--- config.mk ---
export PLATFORM = asap7
export DESIGN_NAME = instruction_fetch_controller
export DESIGN_NICKNAME = d
export VERILOG_FILES = /design/src/rtl/instruction_fetch_controller.sv
export SDC_FILE = /design/constraint.sdc
export NUM_CORES = 1
export LEC_CHECK = 0
export BUFFER_PORTS_ARGS = -buffer_cell BUFx2_ASAP7_75t_R
export CAP_MARGIN = 20
export CORE_MARGIN = 2
export CORE_UTILIZATION = 32
export CORNER = TC
export CTS_BUF_LIST = BUFx2_ASAP7_75t_R
export DETAILED_ROUTE_END_ITERATION = 10
export MAX_ROUTING_LAYER = M5
export SYNTH_ARGS = -nofsm -noshare
export SYNTH_HDL_FRONTEND = slang
export SYNTH_SLANG_ARGS = --single-unit
--- constraint.sdc ---
# times in ps, capacitances in fF
create_clock -name clk -period 580 [get_ports clk]
set_input_delay 174 -clock clk [delete_from_list [all_inputs] [get_ports clk]]
set_output_delay 174 -clock clk [all_outputs]
set_load 2 [all_outputs]
--- src/rtl/instruction_fetch_controller.sv ---
// Byte-serial instruction fetch: assembles a big-endian word from a byte-wide memory,
// presents it with a valid/ready handshake, and follows branch redirects.
module instruction_fetch_controller #(
    parameter int          MEM_BYTES = 512,
    parameter logic [31:0] RESET_PC  = 32'h0000_0000
) (
    input  logic        clk,
    input  logic        reset,
    output logic [31:0] mem_addr,
    input  logic [7:0]  mem_data,
    input  logic        redirect,
    input  logic [31:0] redirect_target,
    input  logic        instr_ready,
    output logic        instr_valid,
    output logic [31:0] instruction,
    output logic [31:0] counter,
    output logic        fault,
    output logic [15:0] instr_count
);

    typedef enum logic [1:0] {
        FETCH,
        HOLD,
        FAULT
    } state_t;

    localparam logic [32:0] MEM_LIMIT = 33'(MEM_BYTES);

    state_t      state;
    logic [1:0]  idx;
    logic [31:0] pc;
    logic [23:0] partial;
    logic        accept;
    logic [31:0] next_pc;
    logic        next_ok;

    assign mem_addr = (state == FETCH) ? pc + {30'd0, idx} : pc;
    assign accept   = (state == HOLD) && instr_ready;

    // A redirect always wins the next pc; otherwise only an acceptance advances it.
    assign next_pc  = redirect ? redirect_target : pc + 32'd4;
    assign next_ok  = (next_pc[1:0] == 2'b00) && (({1'b0, next_pc} + 33'd3) < MEM_LIMIT);

    always_ff @(posedge clk) begin
        if (reset) begin
            state       <= FETCH;
            idx         <= 2'd0;
            pc          <= RESET_PC;
            partial     <= 24'd0;
            instr_valid <= 1'b0;
            instruction <= 32'd0;
            counter     <= 32'd0;
            fault       <= 1'b0;
            instr_count <= 16'd0;
        end else begin
            case (state)
                FETCH: begin
                    if (redirect) begin
                        idx <= 2'd0;
                        if (next_ok) begin
                            pc <= next_pc;
                        end else begin
                            state <= FAULT;
                            fault <= 1'b1;
                        end
                    end else if (idx == 2'd3) begin
                        instruction <= {partial, mem_data};
                        counter     <= pc;
                        instr_valid <= 1'b1;
                        state       <= HOLD;
                        idx         <= 2'd0;
                    end else begin
                        case (idx)
                            2'd0:    partial[23:16] <= mem_data;
                            2'd1:    partial[15:8]  <= mem_data;
                            default: partial[7:0]   <= mem_data;
                        endcase
                        idx <= idx + 2'd1;
                    end
                end
                HOLD: begin
                    // An accepted word is counted even when a redirect arrives with it.
                    if (accept || redirect) begin
                        instr_valid <= 1'b0;
                        if (accept) begin
                            instr_count <= instr_count + 16'd1;
                        end
                        if (next_ok) begin
                            pc    <= next_pc;
                            state <= FETCH;
                        end else begin
                            state <= FAULT;
                            fault <= 1'b1;
                        end
                    end
                end
                FAULT: begin
                    state <= FAULT;
                end
                default: begin
                    state       <= FAULT;
                    fault       <= 1'b1;
                    instr_valid <= 1'b0;
                end
            endcase
        end
    end

endmodule

Yosys cells after proc, flatten, opt, wreduce, memory -nomap -nowiden
Cells that the tools add are included.
{"block": "word_totals", "register_bits": 142, "output_inout_bits": 114}
{"block": "op_classes", "eq_ne": 10, "n_bitwise": 4, "n_lt_le_gt_ge": 1, "n_mux": 22, "n_addsub": 5, "reduce_logical": 17}
{"op": "32-bit 2-to-1 mux", "n": 5}
{"op": "32-bit case mux with 2 select lines", "n": 1}
{"op": "32-bit by 2-bit adder with 33-bit output (second input constant)", "n": 1}
{"op": "33-bit by 10-bit less-than comparator with 1-bit output (second input constant)", "n": 1}
{"op": "32-bit by 2-bit adder with 32-bit output", "n": 1}
{"op": "32-bit by 3-bit adder with 32-bit output (second input constant)", "n": 1}
{"op": "16-bit by 1-bit adder with 16-bit output (second input constant)", "n": 1}
{"op": "4-bit AND reduction", "n": 4}
{"op": "3-bit AND reduction", "n": 5}
{"op": "2-bit 2-to-1 mux", "n": 7}
{"op": "2-bit zero test", "n": 3}
{"op": "1-bit 2-to-1 mux", "n": 6}
{"op": "1-bit case mux with 3 select lines", "n": 2}
{"op": "2-bit by 1-bit == test with 1-bit output (second input constant)", "n": 2}
{"op": "2-bit == test (second input constant)", "n": 2}
{"op": "2-bit by 1-bit inequality test with 1-bit output (second input constant)", "n": 2}
{"op": "2-bit inequality test (second input constant)", "n": 2}
{"op": "1-bit inverter", "n": 4}
{"op": "2-bit case mux with 2 select lines", "n": 1}
{"op": "3-bit by 2-bit inequality test with 1-bit output (second input constant)", "n": 1}
{"op": "3-bit inequality test (second input constant)", "n": 1}
{"op": "2-bit by 1-bit adder with 2-bit output (second input constant)", "n": 1}
{"op": "1-bit logical AND", "n": 2}
{"op": "2-bit nonzero test", "n": 1}
{"op": "2 further kinds", "n": 2}

Logic depth before layout (Yosys ltp)
{"block": "depth", "word_depth": 8, "ltp_mapped": 15, "depth_no_buf": 10}

Worst setup path after synthesis
No wires, ideal clock.
{"block": "synth_timing", "path_kind": "input -> register", "from": "input redirect", "to": "register pc[24]", "cell_stages": 13, "slack_ps": -53.4, "t_arrival_ps": 624.8, "path_cell_list": "BUFx2 BUFx2 NOR3x1 AO32x1 OR5x1 OR3x1 OR5x1 OA221x2 OR5x1 BUFx6f NOR3x2 BUFx12f NOR3x2"}
{"block": "synth_via", "elab_chain_cells": 7, "elab_cells_between_ends": 13}
{"item": "from (decl)", "line_no": "11", "text": "input logic redirect,"}
{"item": "32-bit 2-to-1 mux", "line_no": "41", "text": "assign next_pc = redirect ? redirect_target : pc + 32'd4;"}
{"item": "32-bit by 2-bit adder with 33-bit output", "line_no": "42", "text": "assign next_ok = (next_pc[1:0] == 2'b00) && (({1'b0, next_pc} + 33'd3) < MEM_LIMIT);"}
{"item": "33-bit by 10-bit less-than comparator with 1-bit output", "line_no": "42"}
{"item": "1-bit logical AND", "line_no": "42"}
{"item": "32-bit 2-to-1 mux", "line_no": "60, 88"}
{"item": "32-bit 2-to-1 mux, on equally long branches", "line_no": "83, 58"}
{"item": "32-bit case mux with 2 select lines", "line_no": "56", "text": "case (state)"}
{"item": "to (signal assigned)", "line_no": "61", "text": "pc <= next_pc;"}
{"item": "to (signal assigned)", "line_no": "89", "text": "pc <= next_pc;"}
{"item": "to (decl)", "line_no": "31", "text": "logic [31:0] pc;"}
Parallel ways exist; a longest one is shown, timed or not. The select of a mux whose other input is x is not followed.
A chain may end at the register's enable or synchronous reset.

Worst setup path in the final report
{"block": "layout_timing", "from": "register pc[10]", "to": "output mem_addr[22]"}
{"block": "layout_via", "elab_chain_cells": 2}
{"item": "32-bit by 2-bit adder with 32-bit output", "line_no": "37", "text": "assign mem_addr = (state == FETCH) ? pc + {30'd0, idx} : pc;"}
{"item": "32-bit 2-to-1 mux", "line_no": "37"}
{"item": "to (decl)", "line_no": "9", "text": "output logic [31:0] mem_addr,"}
Every way passes these cells.

==> key figures <==
Outcome
  – Status: finished, violations left
  – Failing checks: setup timing

Drt
  – Detailed Route WL: 3.24 mm
  – Drt first pass iters: 4
  – M4 Wirelength: 278 um
  – Via count: between 9k and 10k
  – DR DRC count: 0
  – WL M3: roughly 1.5 mm
  – M2 WL: 1.33 mm
  – Vias per cell: ~7
  – Initial DRC count: 237
  – ANT nets after route: 0
  – WL/cell: about 2.4 um

Synth
  – Synthesis Warnings: 1
  – Distinct cells, synth: 41
  – Post-Syn Instances: 963
  – Syn_nets: 1008
  – Syn Area/Cell: 0.131 um2
  – Post-synth ARST share: 0%
  – Synth Cell Area: 126 um2
  – Yosys reg bits: between 100 and 150
  – Seq/Total Area, Yosys: approximately a third
  – Ys flop type: DFFHQNx1

Finish
  – Fin nets: 1259
  – Layout cell share with drive strength beyond 1: 52.6%
  – Final instance area: 157 um2
  – Antenna diodes: 0
  – Area growth syn-to-layout: 24.1%
  – Non-Filler Instances: roughly 1.4k

Power and ir drop
  – Clock power share: 30.7%
  – Pwr Total: 0.521 mW
  – Int Power: 0.367 mW
  – Pwr Density: 3320 nW/um2
  – Sequential power share: 56.9%
  – Net Sw Frac: 29.5%
  – Max VDD drop: ~1200 uV
  – Psw: 0.154 mW
  – P_leak: approximately 170 nW
  – Combinational share of power: 12.3%

Global routing
  – Vias in the first global route: approximately 8.8k
  – First-pass GRT wire length: 4.85 mm
  – Largest net degree at the start of global routing: 56
  – Total congestion overflow: 0
  – Total track usage: 8.87%

Setup path
  – Worst Setup End Kind: output port
  – WP buf/inv: 2
  – Max incr delay on CP: 63 ps
  – CP required: 406 ps
  – Max FO, Critical Path: 11
  – Cell repeated most along the worst path: OR3x1
  – CP top delay family: simple AND/OR/NAND/NOR gates
  – Slowest CP cell: DFFHQNx1
  – Setup CP Type: reg2out
  – Critical Path Start Type: flop
  – WP data arrival: 425 ps
  – Worst path depth: 8
  – Worst r2r path cells: 16
  – Cell Chain, Critical Path: BUFx6f, OR4x2, OR2x2, OR3x1, OR3x1, OR3x1, XNOR2x2, BUFx6f

Floorplanning
  – DIE AREA: 570 um2
  – Initial Util: 32.9%
  – # IOs: 158
  – Core area: 384 um2
  – Die W: roughly 24 um
  – Num rows: 72
  – Die Y: roughly 24 um

Clocking
  – Clk slew on worst S/H paths: ~43 ps
  – CTS tree: done
  – Clk root buf: BUFx2
  – Inserted Clock Buffers: 17
  – Clk buf depth: 2
  – Clk sinks: 142
  – H-Tree Depth: 4
  – Insertion delay to the later sink of the worst-skew pair: 92 ps

STA
  – Slew headroom: 13.5%
  – Max Slew Vio Count: 0
  – Worst-margin pin slew: 277 ps
  – RSZ-0062 raised after global routing: yes
  – # setup viols final: 40
  – Peak Freq: 1.67 GHz
  – Setup WS post-layout: -18.6 ps
  – Fin crit period: between 500 and 600 ps
  – Fin. Hold Viols: 0
  – Setup clock skew after layout: about 8.8 ps
  – Final period utilization: 103%

Place
  – DP HPWL: between 2 and 2.5 mm
  – PortBufs: 157
  – GPL Wtd Cong: 0.610
  – Dpl cells: 1284
  – DP Area: between 100 and 150 um2

Hold path
  – Worst Hold Depth: 2
  – Min-delay worst type: reg2reg

Job
  – Max-cap violations: 0
## sequential cells by signal (all words and copies together), names as in the netlist, 2 cells and up
signal	count
counter	32
idx	2
instruction	32
partial	24
pc	32
state	2
instr_count	16
## repair_timing
action	in CTS	in global routing
hold buffers	0	0
pin swaps	26	28
gates resized for setup	56	44
gates cloned	2	0
endpoints found under the setup margin	31	54
setup buffers	41	16
## layer usage
layer	up-vias	part of all wire (%)	track usage (%)
M1	3769	-	-
M4	97	8.6	2.77
M3	457	46	13.2
M2	5263	41	15.4
M5	0	4.0	1.94
M6	0	0	-
M7	-	0	-
## power by group through the flow
stage	Combinational, mW	Sequential (mW)	Clock (mW)
2_1_floorplan	0.0464	0.309	0
3_3_place_gp	0.0633	0.310	0
3_5_place_dp	0.0636	0.310	0
4_1_cts	0.0645	0.296	0.164
5_1_grt	0.0677	0.297	0.173
6_report	0.0642	0.296	0.160
## per-stage QoR
stage          util [%]  setup WS (ps)  hold slack (ps)  TNS (ps)
6_report           40.8          -18.6             59.0      -299
5_1_grt            40.8          -38.8             64.0     -1067
4_1_cts            40.1          -21.8             60.1      -179
3_5_place_dp       37.8          -74.7             69.4     -2064
3_3_place_gp       37.8          -71.4             68.3     -1979
2_1_floorplan         -          -18.7             66.9      -422
## area by class of cell
class                   instances  area, um2
clock inverters                12       1.31
multi-input cells             614       73.2
clock buffers                  19       1.39
repair buffers                320       29.7
fillers                      1845        228
inverters                     119       5.53
well taps                     144       4.20
flip-flops and latches        142       41.5
## placed cells by master (no fill, tap or decap), types with 25 or more instances in the layout
master    instances
BUFx6f           54
XNOR2x2          32
INVx1           116
OA21x2           25
BUFx2           157
OA211x2         101
NOR2x1           29
BUFx3           125
NOR3x2           28
OR3x1            41
DFFHQNx1        138
OR2x2            34
NAND2x1         104
## worst register-to-register path: stages, from the launching register on
cell and delay [ps]:
DFFHQNx1 63, BUFx6f 23, OR4x2 49, BUFx6f 23
BUFx6f 17, BUFx6f 16, OR3x1 27, OA211x2 33
OR5x1 48, OR3x1 35, OR5x1 61, OA221x2 39
OR5x1 58, NOR3x2 27, BUFx3 26, BUFx12f 21
NOR3x2 19
## cells by family (layout without fill, tap and decap cells)
kind of cell    after synthesis  count (layout)  synth area share [%]
compound gates              222             222                  21.9
flops                       142             142                  32.8
fa+ha+maj                     1               1                 0.162
xor+xnor                     37              37                  4.70
simple gates                354             354                  30.3
buf+inv                     207             470                  10.2
## cell usage after synthesis (3+ instances only)
| library cell | count | area, um2 |
|---|---|---|
| AND2x2 | 24 | 2.10 |
| OA21x2 | 25 | 2.55 |
| OR3x1 | 42 | 3.67 |
| BUFx12f | 3 | 0.787 |
| XNOR2x2 | 32 | 5.13 |
| XOR2x2 | 5 | 0.802 |
| OAI21x1 | 24 | 2.80 |
| AND3x1 | 26 | 2.27 |
| AO221x1 | 5 | 0.729 |
| NOR3x2 | 26 | 7.58 |
| OR2x2 | 36 | 3.15 |
| BUFx3 | 7 | 0.612 |
| INVx1 | 119 | 5.21 |
| OR5x1 | 16 | 1.87 |
| AO31x2 | 8 | 1.87 |
| NOR2x1 | 32 | 2.80 |
| AO21x1 | 24 | 2.10 |
| NOR3x1 | 10 | 1.60 |
| AND5x1 | 4 | 0.467 |
| DFFHQNx1 | 142 | 41.4 |
| OA31x2 | 11 | 2.41 |
| AND4x1 | 7 | 0.714 |
| BUFx2 | 69 | 5.03 |
| NAND2x1 | 104 | 9.10 |
| OA211x2 | 101 | 11.8 |
| AOI21x1 | 11 | 1.28 |
| BUFx6f | 7 | 1.02 |
| OR4x1 | 24 | 2.45 |
## path summary, 6_finish.rpt
check,slack (ps),to,from
setup / recovery,-19,mem_addr[22],pc[10]
hold / removal,59,instr_count[9],instr_count[8]
setup reg to reg,-15,pc[15],pc[12]
hold reg to reg,59,instr_count[9],instr_count[8]
(Power assumes the default switching activity.)
